`config.mk`:
```
export PLATFORM = asap7
export DESIGN_NAME = ex_muldiv_unit
export DESIGN_NICKNAME = d
export VERILOG_FILES = /design/src/rtl/ex_muldiv_unit.sv
export SDC_FILE = /design/constraint.sdc
export NUM_CORES = 1
export LEC_CHECK = 0
export BUFFER_PORTS_ARGS = -buffer_cell BUFx2_ASAP7_75t_R
export CORE_UTILIZATION = 45
export CORNER = WC
export DETAILED_ROUTE_END_ITERATION = 10
export PLACE_DENSITY = 0.75
export RECOVER_POWER = 50
export REMOVE_ABC_BUFFERS = 1
export SYNTH_ARGS = -nofsm -noshare
export SYNTH_HDL_FRONTEND = slang
export SYNTH_SLANG_ARGS = --single-unit
```
`constraint.sdc`:
```
# times in ps, capacitances in fF
create_clock -name clk -period 2020 [get_ports clk]
set_input_delay 404 -clock clk [delete_from_list [all_inputs] [get_ports clk]]
set_output_delay 404 -clock clk [all_outputs]
set_load 1 [all_outputs]
```
`src/rtl/ex_muldiv_unit.sv`:
```
// ex_muldiv_unit: iterative RV32M multiply/divide unit for the EX stage, one step per cycle
//   clk, rst        rising-edge clock, asynchronous active-high reset
//   flush           synchronous abort, wins over start
//   start, op       M-extension request and funct3, sampled only in IDLE
//   rs1Data_ex      operand a
//   rs2Data_ex      operand b
//   rdAddr_ex       destination register
//   stall           holds PC, IF/ID and ID/EX
//   busy            FSM not in IDLE
//   done            one-cycle pulse with result and rdAddr_md valid
//   result          registered result
//   rdAddr_md       registered destination address
module ex_muldiv_unit #(
    parameter int XLEN = 32
) (
    input  logic            clk,
    input  logic            rst,
    input  logic            flush,
    input  logic            start,
    input  logic [2:0]      op,
    input  logic [XLEN-1:0] rs1Data_ex,
    input  logic [XLEN-1:0] rs2Data_ex,
    input  logic [4:0]      rdAddr_ex,
    output logic            stall,
    output logic            busy,
    output logic            done,
    output logic [XLEN-1:0] result,
    output logic [4:0]      rdAddr_md
);
    localparam int CW = $clog2(XLEN);
    typedef enum logic [1:0] {IDLE, CALC, DONE} state_t;
    state_t            state;
    logic [CW-1:0]     count;
    logic [2:0]        op_q;
    logic [4:0]        rd_q;
    logic [XLEN-1:0]   hi, lo, mb;
    logic              sa, neg;
    logic              is_div, a_signed, b_signed, sa_in, sb_in, div_ge;
    logic [XLEN:0]     mul_sum, div_r, div_d;
    logic [XLEN-1:0]   hi_nx, lo_nx, q_fix, r_fix, res_nx;
    logic [2*XLEN-1:0] prod;
    // hi:lo is shared: {partial product, multiplier} for MUL*, {remainder, dividend/quotient} for DIV/REM
    always_comb begin
        a_signed = op inside {3'd1, 3'd2, 3'd4, 3'd6};
        b_signed = op inside {3'd1, 3'd4, 3'd6};
        sa_in    = a_signed & rs1Data_ex[XLEN-1];
        sb_in    = b_signed & rs2Data_ex[XLEN-1];
        is_div   = op_q[2];
        mul_sum  = {1'b0, hi} + {1'b0, (lo[0] ? mb : {XLEN{1'b0}})};
        div_r    = {hi, lo[XLEN-1]};
        div_d    = div_r - {1'b0, mb};
        div_ge   = ~div_d[XLEN];
        hi_nx    = is_div ? (div_ge ? div_d[XLEN-1:0] : div_r[XLEN-1:0]) : mul_sum[XLEN:1];
        lo_nx    = is_div ? {lo[XLEN-2:0], div_ge} : {mul_sum[0], lo[XLEN-1:1]};
        prod     = neg ? -{hi_nx, lo_nx} : {hi_nx, lo_nx};
        // with a zero divisor the remainder naturally ends as |a|; only the quotient needs forcing
        q_fix    = ~|mb ? {XLEN{1'b1}} : (neg ? -lo_nx : lo_nx);
        r_fix    = sa ? -hi_nx : hi_nx;
        res_nx   = is_div ? (op_q[1] ? r_fix : q_fix)
                          : (op_q[1:0] == 2'd0 ? prod[XLEN-1:0] : prod[2*XLEN-1:XLEN]);
    end
    always_ff @(posedge clk or posedge rst) begin
        if (rst) begin
            state     <= IDLE;
            count     <= '0;
            op_q      <= '0;
            rd_q      <= '0;
            hi        <= '0;
            lo        <= '0;
            mb        <= '0;
            sa        <= 1'b0;
            neg       <= 1'b0;
            done      <= 1'b0;
            result    <= '0;
            rdAddr_md <= '0;
        end else begin
            done <= 1'b0;
            if (flush) begin
                state <= IDLE;
            end else if (state == IDLE) begin
                if (start) begin
                    state <= CALC;
                    op_q  <= op;
                    rd_q  <= rdAddr_ex;
                    count <= '0;
                    hi    <= '0;
                    lo    <= sa_in ? -rs1Data_ex : rs1Data_ex;
                    mb    <= sb_in ? -rs2Data_ex : rs2Data_ex;
                    sa    <= sa_in;
                    neg   <= sa_in ^ sb_in;
                end
            end else if (state == CALC) begin
                hi    <= hi_nx;
                lo    <= lo_nx;
                count <= count + 1'b1;
                if (count == CW'(XLEN-1)) begin
                    state     <= DONE;
                    done      <= 1'b1;
                    result    <= res_nx;
                    rdAddr_md <= rd_q;
                end
            end else begin
                state <= IDLE;
            end
        end
    end
    assign busy  = state != IDLE;
    assign stall = (state == IDLE && start) || state == CALC;
endmodule

```
==> results of run 1 <==
==> where the power goes <==
group | leakage [uW] | switching (uW) | internal (uW)
sequential | 0.369 | 43.3 | 81.7
combinational | 2.80 | 271 | 273
clock | 0.144 | 33.9 | 51.9
total | 3.31 | 348 | 406
==> registers in the layout, summed over array words and instances, names as in the netlist, 2 cells and up <==
name and cells:
hi 32, op_q 3, result 32, rdAddr_md 5
count 5, state 2, lo 32, mb 32
rd_q 5
==> cells in the final DEF (no fill, tap or decap), drive strengths merged, types with 10 or more instances in the layout <==
cell type / n
TIEHI: 151
AOI211: 13
MAJ: 34
AND2: 158
OA22: 17
DFFASRHQN: 151
OA31: 22
NOR2: 60
OAI21: 50
AO31: 15
OR5: 27
AOI21: 84
OR4: 49
AND4: 62
XNOR2: 186
OR3: 124
AO21: 187
OA21: 153
AO33: 11
OR2: 119
AO32: 23
AND5: 17
INV: 147
OA211: 89
AND3: 138
AO22: 20
NAND2: 113
XOR2: 62
OAI22: 18
AOI22: 11
AOI221: 10
AO221: 28
BUF: 166
NOR3: 14
==> area by class of cell <==
cell class | count | area [um^2]
inverters | 140 | 6.25
tie cells | 151 | 6.60
repair buffers | 144 | 10.7
flip-flops and latches | 151 | 57.2
fillers | 3313 | 345
clock inverters | 8 | 0.977
well taps | 238 | 6.94
multi-input cells | 1940 | 219
clock buffers | 22 | 6.07
==> per-layer routing <==
metal | track usage, % | vias to the layer above
M1 | - | 8858
M3 | 25.3 | 2173
M4 | 3.16 | 196
M6 | 0 | 0
M5 | 2.83 | 2
M2 | 28.9 | 13900
M7 | 0 | -
==> through the flow <==
step                setup WS, ps  utilization (%)  power, uW
CTS                          655             47.7        748
global route                 590             47.6        779
floorplan                   48.6                -        601
finish                       624             47.6        757
detailed placement           605             46.6        660
global placement             615             46.6        653
==> worst max-delay path: cells and delay by family, from the launching register on <==
kind / cells / cell delay (ps)
compound gates: 8 / 419
flops: 1 / 112
simple gates: 4 / 385
fa+ha+maj: 2 / 100
buf+inv: 2 / 129
xor+xnor: 2 / 198
==> cells by family (layout without fill, tap and decap cells) <==
family,Yosys count,count (layout),synth area share (%)
buffers and inverters,346,314,7.29
AO/OA/AOI/OAI,766,766,30.7
other,1,151,0.0147
adder cells (fa/ha/maj),36,36,1.63
flip-flops,151,151,19.2
XOR/XNOR,248,248,13.3
AND/OR/NAND/NOR,890,890,27.9
==> final timing paths <==
kind / cells after the start / slack, ps / from / to
max in group asynchronous: 4 / 844 / rst / lo[9]
min in group asynchronous: 2 / 514 / rst / mb[23]
min reg2reg: 1 / 85 / result[4] / result[4]
max reg2reg: 18 / 624 / mb[0] / result[14]
min: 1 / 85 / result[4] / result[4]
max: 18 / 624 / mb[0] / result[14]
==> summary.md, run 1 <==
| Metric | Value |
|---|---|
| Status | `complete, but fails checks` |
| Failing checks | `capacitance limit, slew limit` |
| Die ar. | `between 700 and 800 um^2` |
| Final clock skew | `9.25 ps` |
| DRT Wirelength | `a little over 8000 um` |
| Layout cell share with drive strength beyond 1 | `41.7%` |
| Tot GR Track Use | `roughly an eighth` |
| Clk pin slew, worst setup/hold paths | `roughly 22 ps` |
| Synth Instances | `2438` |
| DRT iter0 DRCs | `749` |
| Top cell type's share of synthesized area | `19.2%` |
| Worst hold path class | `reg2reg` |
| Pwr Density | `2410 mW/mm^2` |
| Port bufs | `115` |
| Global-route wire length before repair | `12100 um` |
| Placed cells | `2764` |
| Total gr overflow | `0` |
| Post-DR vias/cell | `roughly 9` |
| Final setup TNS | `0 ps` |
| Cell area after synthesis | `298 um^2` |
| Placer Congestion | `slightly above 0.6` |
| Minimum clock period | `1396 ps` |
| WL M3 | `4050 um` |
| Dominant cells by area after synthesis | `DFFASRHQNx1 19%, XNOR2x2 9.9%, AO21x1 5.5%` |
| Final period util | `slightly below 70%` |
| I/O Pins | `roughly 120` |
| CP startpoint kind | `flip-flop` |
| Final setup vio count | `0` |
| CTS tree | `built` |
| Num CTS Buffers | `17` |
| Max stage delay on crit path | `157 ps` |
| FFs w/ async S/R, synth | `100%` |
| Slowest CP cell | `AND5x1` |
| Area grow syn2layout | `5.27%` |
| Worst-path cell chain | `INVx1, AND2x2, FAx1, MAJx2, OA211x2, AO221x1, AO21x1, AOI211x1, BUFx2, XNOR2x2, AO21x1, AND3x1, AND5x1, AND3x1, AO21x1, XNOR2x2, AO21x1, AOI22x1` |
| Dpl cell area | `307 um^2` |
| Via Count | `~25000` |
| Pre-Repair DR Iteration Count | `4` |
| Die height | `27.7 um` |
| Fin nets | `2623` |
| Top FF cell, synth | `DFFASRHQNx1` |
| WL per Instance | `2.90 um` |
| # DRC | `0` |
| Clock buffer depth | `2` |
| Worst slew pin tran | `855 ps` |
| Ys Warns | `1` |
| PostCTS Resize Cnt | `0` |
| Max-Slew Margin vs Limit | `-167%` |
| Maximum clock frequency | `0.716 GHz` |
| Synth Area per Inst | `0.122 um^2` |
| Wire length on M2 | `2790 um` |
| HPWL Detailed | `5960 um` |
| Synth cell types | `49` |
| Non-filler instance count after layout | `around 2800` |
| Ant. Diodes | `0` |
| CP Max Fanout | `25` |
| Crit. End Element | `flip-flop` |
| Fin. Hold Viols | `0` |
| RSZ-0062 raised after global routing | `no` |
| Setup CP Type | `reg2reg` |
| Initial Util | `45.2%` |
| Num rows | `95` |
| Clk Latency, worst-skew pair | `roughly 120 ps` |
| Post-CTS setup buffer count | `0` |
| Clock root cell | `BUFx8` |
| Data required, critical path | `2098 ps` |
| Sequential area share after synthesis | `19.2%` |
| Commonest cells post-synth | `187 x AO21x1, 186 x BUFx2, 185 x XNOR2x2, 158 x AND2x2, 153 x OA21x2` |
| Worst path arrival time | `~1500 ps` |
| Maximum vdd drop | `between 1 and 1.5 mV` |
| WHS | `around 85 ps` |
| #FFs+latches synth | `about 150` |
| Count leader, synth | `AO21x1` |
| Post-route cell area | `~310 um^2` |
| Largest net degree at the start of global routing | `81` |
| Die X | `27.7 um` |
| Clk sinks | `roughly 150` |
| H-tree Lvls | `4` |
| Cts hold-fix bufs | `0` |
| WL M4 | `1050 um` |
| Max Cap Viol | `1` |
| Core footprint | `659 um^2` |
| Most used cell, CP | `AO21x1` |
| Leak Pwr | `3.31 uW` |
| DRT antenna net count | `0` |
| Vias in the first global route | `21900` |
| Yosys top cell by area | `DFFASRHQNx1` |
| Max Transition Viols Final | `211` |
Power figures use the tool's default switching activity.
==> run 2, diff against run 1 <==
--- a/config.mk
+++ b/config.mk
@@ -9,7 +9,7 @@
 export CORE_UTILIZATION = 45
 export CORNER = WC
 export DETAILED_ROUTE_END_ITERATION = 10
-export PLACE_DENSITY = 0.75
+export PLACE_DENSITY = 0.77
 export RECOVER_POWER = 50
 export REMOVE_ABC_BUFFERS = 1
 export SYNTH_ARGS = -nofsm -noshare
==> constraint.sdc (replaced) <==
# times in ps, capacitances in fF
create_clock -name clk -period 1220 [get_ports clk]
set_input_delay 244 -clock clk [delete_from_list [all_inputs] [get_ports clk]]
set_output_delay 244 -clock clk [all_outputs]
set_load 1 [all_outputs]
==> run 2 against run 1 <==
  * The flow finishes with violations (slew limit)
  * Sequential share of layout area decreased by 0.33 points
  * Global-route usage about the same
  * Final area increased by 1.8%
  * Power rose by 68%
  * Fmax increased by 22%
  * Non-clock buffer count rose by 57
  * Routed wire length did not move
  * Critical path depth shrank 1
  * Largest power group unchanged
==> summary.md, run 2 (same netlist as run 1, synthesis figures left out) <==
| Metric | Value |
|---|---|
| Maximum clock frequency | `0.873 GHz (+22%)` |
| Placer Congestion | `0.631 (+1.3%)` |
| CP startpoint kind | `flip-flop` |
| CTS tree | `built` |
| Largest net degree at the start of global routing | `90 (+11%)` |
| H-tree Lvls | `4 (unchanged)` |
| Critical R2R Launch | `mb[0]` |
| Maximum vdd drop | `2.06 mV (+70%)` |
| Final WS setup | `75.2 ps (-549 ps)` |
| WL per Instance | `2.84 um (-2.1%)` |
| Buf+Inv Stages, Crit Path | `1 (-1)` |
| Grt M2 use | `29.0% (+0.085 points)` |
| Cts hold-fix bufs | `0 (unchanged)` |
| Total gr overflow | `0 (unchanged)` |
| Clk sinks | `151 (unchanged)` |
| Area grow syn2layout | `7.19%` |
| Clock buffer depth | `2 (unchanged)` |
| Worst hold path class | `reg2reg` |
| Die ar. | `770 um^2 (unchanged)` |
| Max Transition Viols Final | `156 (-26%)` |
| Layout filler cell count | `3221 (-2.8%)` |
| Finished Core Util | `48.5% (+0.86 points)` |
| Data required, critical path | `1308 ps (-790 ps)` |
| Placed cells | `2821 (+2.1%)` |
| Global-route wire length before repair | `12200 um (+0.20%)` |
| Tot GR Track Use | `12.3% (-0.025 points)` |
| Pwr Density | `3990 mW/mm^2 (+65%)` |
| Max stage delay on crit path | `113 ps (-44 ps)` |
| Start point of the worst hold path | `result[4]` |
| Failing checks | `slew limit` |
| Clk Latency, worst-skew pair | `127 ps (+5 ps)` |
| Via Count | `25400 (+1.1%)` |
| I/O Pins | `116 (unchanged)` |
| Layout cell share with drive strength beyond 1 | `43.0% (+1.3 points)` |
| Die height | `27.7 um (unchanged)` |
| Crit. End Element | `flip-flop` |
| Num CTS Buffers | `17 (unchanged)` |
| Post-CTS setup buffer count | `0 (unchanged)` |
| Final period util | `93.8% (+25 points)` |
| Port bufs | `115 (unchanged)` |
| HPWL Detailed | `6090 um (+2.2%)` |
| Worst-path cell chain | `INVx1, AND2x2, FAx1, MAJx2, OA211x2, AO221x1, AO21x1, AOI211x1, XNOR2x2, OR4x1, NAND2x1, AND3x4, AND5x2, AND3x1, OR4x1, OA211x2, AO32x1` |
| Setup CP Type | `reg2reg` |
| Final setup vio count | `0 (unchanged)` |
| Initial Util | `45.2% (unchanged)` |
| Worst path arrival time | `1233 ps (-241 ps)` |
| Max-Slew Margin vs Limit | `-111% (+56 points)` |
| Max Cap Viol | `0 (-1)` |
| PostCTS Resize Cnt | `0 (unchanged)` |
| Slowest CP cell | `DFFASRHQNx1` |
| Clock root cell | `BUFx8` |
| Non-filler instance count after layout | `2853 (+2.1%)` |
| Die X | `27.7 um (unchanged)` |
| Ant. Diodes | `0 (unchanged)` |
| Worst slew pin tran | `677 ps (-178 ps)` |
| RSZ-0062 raised after global routing | `no` |
| Leak Pwr | `3.39 uW (+2.5%)` |
| Num rows | `95 (unchanged)` |
| WHS | `86.4 ps (+1.19 ps)` |
| Crit path from | `mb[0]` |
| Final setup TNS | `0 ps (unchanged)` |
| DRT antenna net count | `0 (unchanged)` |
| CP Max Fanout | `24 (-4.0%)` |
| Pre-CTS setup slack | `1.83 ps (-603 ps)` |
| Fin nets | `2680 (+2.2%)` |
| M3 GRT Util | `25.6% (+0.23 points)` |
| Core footprint | `659 um^2 (unchanged)` |
| Vias in the first global route | `22100 (+0.75%)` |
| # DRC | `0 (unchanged)` |
| Final clock skew | `15.1 ps (+5.89 ps)` |
| Fin. Hold Viols | `0 (unchanged)` |
| Pre-Repair DR Iteration Count | `6 (+2)` |
| Commonest non-fill, non-tap cells in the layout | `190 x BUFx2, 187 x AO21x1, 185 x XNOR2x2` |
| Post-DR vias/cell | `8.89 (-1.0%)` |
| DRT Wirelength | `8110 um (unchanged)` |
| Clk pin slew, worst setup/hold paths | `22 ps (about the same)` |
| CP top delay family | `simple AND/OR/NAND/NOR gates` |
| Most Crowded Layer GR | `M2` |
| Status | `complete, but fails checks` |
| Commonest non-fill, non-tap cell in the layout | `BUFx2` |
| DRT iter0 DRCs | `690 (-7.9%)` |
| M4 track demand over resource | `2.62% (-0.54 points)` |
| Minimum clock period | `1145 ps (-251 ps)` |
[run 2: cell count changes in the layout (fill, tap and decap cells not counted), moves of 2 or more]
cell	before	now
BUFx10	3	0
BUFx6f	0	3
INVx8	0	3
INVx3	2	0
BUFx2	141	190
BUFx3	1	4
CKINVDCx6p67	0	2
[run 2: area by class of cell]
class,count,area [um^2],area share (%)
Tie cell,151,6.60,2.07
Tap cell,238,6.94,2.17
Clock buffer,17,5.31,1.66
Inverter,140,6.24,1.95
Multi-Input combinational cell,1940,219,68.6
Timing Repair Buffer,201,15.1,4.72
Clock inverter,15,3.03,0.949
Sequential cell,151,57.2,17.9
[run 2: where the power goes]
part	switching (uW)	internal (uW)
Combinational	478	464
Clock	65.0	81.6
Sequential	48.7	135
[run 2: through the flow]
step	total power, uW	area, um^2
after global placement	1100	312
after global routing	1310	320
after floorplan	994	289
after CTS	1260	320
after detailed placement	1110	312
final	1280	320
[run 2: final timing paths]
check	end	slack [ps]	cells past startpoint
worst max-delay path	result[21]	75	17
worst min-delay path	result[4]	86	1
worst max register to register	result[21]	75	17
worst min register to register	result[4]	86	1
max in group asynchronous	lo[15]	496	3
min in group asynchronous	mb[23]	312	2
[run 2: layer usage]
layer,share of wire (%),routed length (um)
M2,34,2780
M3,50,4060
M4,13,1050
M5,2.7,219
M6,0,0
M7,0,0
[run 2: worst reg2reg max path, stage by stage (launching register included)]
cell	delay, ps
DFFASRHQNx1	113
INVx1	54
AND2x2	48
FAx1	40
MAJx2	62
OA211x2	51
AO221x1	55
AO21x1	44
AOI211x1	44
XNOR2x2	104
OR4x1	83
NAND2x1	61
AND3x4	88
AND5x2	102
AND3x1	59
OR4x1	29
OA211x2	39
AO32x1	36
==> run 3, diff against run 2 <==
--- a/config.mk
+++ b/config.mk
@@ -5,6 +5,7 @@
 export SDC_FILE = /design/constraint.sdc
 export NUM_CORES = 1
 export LEC_CHECK = 0
+export ABC_AREA = 1
 export BUFFER_PORTS_ARGS = -buffer_cell BUFx2_ASAP7_75t_R
 export CORE_UTILIZATION = 45
 export CORNER = WC
==> run 3 against run 2 <==
  * The flow still finishes with violations (slew limit)
  * Non-clock buffer count fell by 50
  * Sequential cell count did not move
  * Largest cell class unchanged
  * Clock power barely moved
  * Power fell by 8.8%
  * Largest power group unchanged
  * Critical path depth rose by 5
  * Global-route usage fell by 0.52 points
  * Cell count rose by 13%
  * Worst setup slack improved by 49 ps
  * Sequential share of layout area fell by 0.69 points
  * Synthesized area rose by 4.8%
  * Sequential power fell by 12%
  * Critical path type unchanged
==> summary.md, run 3 <==
| Metric | Value |
|---|---|
| Core footprint | `689 um^2 (+4.5%)` |
| Cell area after synthesis | `313 um^2 (+4.8%)` |
| Port bufs | `115 (unchanged)` |
| Dominant cells by area after synthesis | `DFFASRHQNx1 18%, AOI21x1 12%, NOR2x1 10%` |
| Synth Area per Inst | `0.111 um^2 (-9.6%)` |
| Max Cap Viol | `0 (unchanged)` |
| Status | `complete, but fails checks` |
| I/O Pins | `116 (unchanged)` |
| Vias in the first global route | `21600 (-1.9%)` |
| RSZ-0062 raised after global routing | `no` |
| WHS | `83.1 ps (-3.26 ps)` |
| CTS tree | `built` |
| Maximum clock frequency | `0.912 GHz (+4.4%)` |
| # DRC | `0 (unchanged)` |
| Buf+Inv Stages, Crit Path | `4 (+3)` |
| Initial Util | `45.4% (+0.14 points)` |
| Num CTS Buffers | `17 (unchanged)` |
| Synth Instances | `2827 (+16%)` |
| H-tree Lvls | `4 (unchanged)` |
| PostCTS Resize Cnt | `0 (unchanged)` |
| Pre-Repair DR Iteration Count | `4 (-2)` |
| #FFs+latches synth | `151 (unchanged)` |
| Clk Latency, worst-skew pair | `124 ps (-3 ps)` |
| Total gr overflow | `0 (unchanged)` |
| Die X | `28.4 um (+2.2%)` |
| Count leader, synth | `INVx1` |
| Via Count | `24600 (-2.9%)` |
| Layout cell share with drive strength beyond 1 | `21.0% (-22 points)` |
| Setup CP Type | `reg2reg` |
| CP Max Fanout | `27 (+13%)` |
| Fin. Hold Viols | `0 (unchanged)` |
| Worst path arrival time | `1179 ps (-54 ps)` |
| CP top delay family | `compound AO/OA/AOI/OAI gates` |
| Clk sinks | `151 (unchanged)` |
| Minimum clock period | `1096 ps (-48.6 ps)` |
| Area grow syn2layout | `6.40%` |
| Top cell type's share of synthesized area | `18.3% (-0.88 points)` |
| DRT antenna net count | `0 (unchanged)` |
| Failing checks | `slew limit` |
| Top FF cell, synth | `DFFASRHQNx1` |
| Fin nets | `3057 (+14%)` |
| Maximum vdd drop | `1.70 mV (-17%)` |
| Largest net degree at the start of global routing | `78 (-13%)` |
| Most used cell, CP | `OAI21x1` |
| Clk pin slew, worst setup/hold paths | `21 ps (about the same)` |
| Ys Warns | `1 (unchanged)` |
| DRT Wirelength | `7890 um (-2.7%)` |
| Final period util | `89.9% (-4.0 points)` |
| Yosys top cell by area | `DFFASRHQNx1` |
| Clock root cell | `BUFx8` |
| Synth cell types | `42 (-14%)` |
| Ant. Diodes | `0 (unchanged)` |
| Sequential area share after synthesis | `18.3% (-0.88 points)` |
| CP startpoint kind | `flip-flop` |
| Post-DR vias/cell | `7.61 (-14%)` |
| Post-CTS setup buffer count | `0 (unchanged)` |
| Slowest CP cell | `DFFASRHQNx1` |
| Die ar. | `804 um^2 (+4.4%)` |
| Tot GR Track Use | `11.8% (-0.52 points)` |
| Total power | `1160 uW (-8.8%)` |
| Max Transition Viols Final | `94 (-40%)` |
| Placer Congestion | `0.640 (+1.5%)` |
| Data required, critical path | `1303 ps (-5 ps)` |
| FFs w/ async S/R, synth | `100% (unchanged)` |
| Commonest non-fill, non-tap cell in the layout | `INVx1` |
| Cts hold-fix bufs | `0 (unchanged)` |
| Crit. End Element | `flip-flop` |
| Global-route wire length before repair | `11900 um (-2.1%)` |
| Worst-path cell chain | `INVx1, FAx1, INVx1, AOI21x1, OAI21x1, OAI21x1, AOI21x1, OAI21x1, XOR2x2, BUFx6f, OAI21x1, OAI21x1, NOR2x1, NAND2x1, NOR2x1, INVx1, NOR2x1, AOI21x1, AOI21x1, OAI21x1, AOI21x1, OAI21x1` |
| Pwr Density | `3500 mW/mm^2 (-12%)` |
| DRT iter0 DRCs | `361 (-48%)` |
| Worst hold path class | `reg2reg` |
| Leak Pwr | `3.36 uW (-1.1%)` |
| Max stage delay on crit path | `122 ps (+9 ps)` |
| Final setup vio count | `0 (unchanged)` |
| Commonest non-fill, non-tap cells in the layout | `393 x INVx1, 358 x NOR2x1, 316 x AOI21x1` |
| Die height | `28.4 um (+2.2%)` |
| Final setup TNS | `0 ps (unchanged)` |
| HPWL Detailed | `6400 um (+5.1%)` |
| Clock buffer depth | `2 (unchanged)` |
| Final clock skew | `12.5 ps (-2.61 ps)` |
| WL per Instance | `2.44 um (-14%)` |
| Worst slew pin tran | `708 ps (+31.2 ps)` |
| Num rows | `97 (+2.1%)` |
| Max-Slew Margin vs Limit | `-121% (-9.8 points)` |
| Commonest cells post-synth | `398 x INVx1, 358 x NOR2x1, 316 x AOI21x1, 314 x NAND2x1, 230 x OAI21x1` |
==> run 3: cell types whose count changed after synthesis, moves of 76 or more <==
| cell | change |
|---|---|
| OR2x2 | -109 |
| OAI21x1 | +180 |
| OR3x1 | -85 |
| XOR2x2 | +76 |
| XNOR2x2 | -155 |
| NAND2x1 | +202 |
| OA211x2 | -88 |
| NOR2x1 | +298 |
| INVx1 | +262 |
| AOI21x1 | +232 |
==> run 3: per-stage QoR <==
step,utilization (%),setup slack (ps),std cells,area (um^2)
after global placement,47.1,157,3202,324
after floorplan,-,-1354,2809,305
after detailed placement,47.1,140,3202,324
final,48.3,124,3235,333
after global routing,48.3,77.0,3235,333
after CTS,48.3,133,3234,333
==> run 3: worst reg2reg max path, stage by stage, from the launching register on <==
cell         delay [ps]
DFFASRHQNx1         122
INVx1                66
FAx1                 60
INVx1                36
AOI21x1              27
OAI21x1              34
OAI21x1              37
AOI21x1              50
OAI21x1              38
XOR2x2               97
BUFx6f               65
OAI21x1              51
OAI21x1              72
NOR2x1               44
NAND2x1              56
NOR2x1               28
INVx1                19
NOR2x1               24
AOI21x1              32
AOI21x1              27
OAI21x1              21
AOI21x1              21
OAI21x1              26
==> run 3: path summary, 6_finish.rpt <==
check / startpoint / endpoint / slack (ps) / depth (start not counted)
hold reg to reg: lo[27] / lo[27] / 83 / 1
hold / removal: lo[27] / lo[27] / 83 / 1
setup / recovery: mb[1] / result[27] / 124 / 22
setup reg to reg: mb[1] / result[27] / 124 / 22
max in group asynchronous: rst / rdAddr_md[4] / 332 / 4
min in group asynchronous: rst / mb[2] / 321 / 2
==> run 3: cell families after synthesis <==
| group | count (synthesis) | share of synthesized area, % |
|---|---|---|
| other | 1 | 0.0140 |
| buffers and inverters | 585 | 10.3 |
| adder cells (fa/ha/maj) | 5 | 0.257 |
| flip-flops | 151 | 18.3 |
| XOR/XNOR | 169 | 8.68 |
| AO/OA/AOI/OAI | 918 | 32.4 |
| AND/OR/NAND/NOR | 998 | 30.0 |
==> run 3: per-layer routing <==
metal	wire length (um)	GRT usage (%)
M4	1070	3.47
M3	3800	23.6
M6	0	0
M2	2790	27.8
M5	222	2.83
M7	0	0
==> run 3: cell type report <==
cell class	count	area, um^2
inverter	417	18.6
clock buffer	18	5.38
sequential	151	57.2
timing repair buffer	151	11.4
fill	3773	356
multi-input combinational	2090	223
tie	151	6.60
clock inverter	14	3.11
tap	243	7.09
==> run 3: power by group <==
| group | switching [uW] | internal [uW] |
|---|---|---|
| combinational | 531 | 326 |
| sequential | 40.2 | 120 |
| clock | 62.4 | 81.2 |
| total | 633 | 527 |
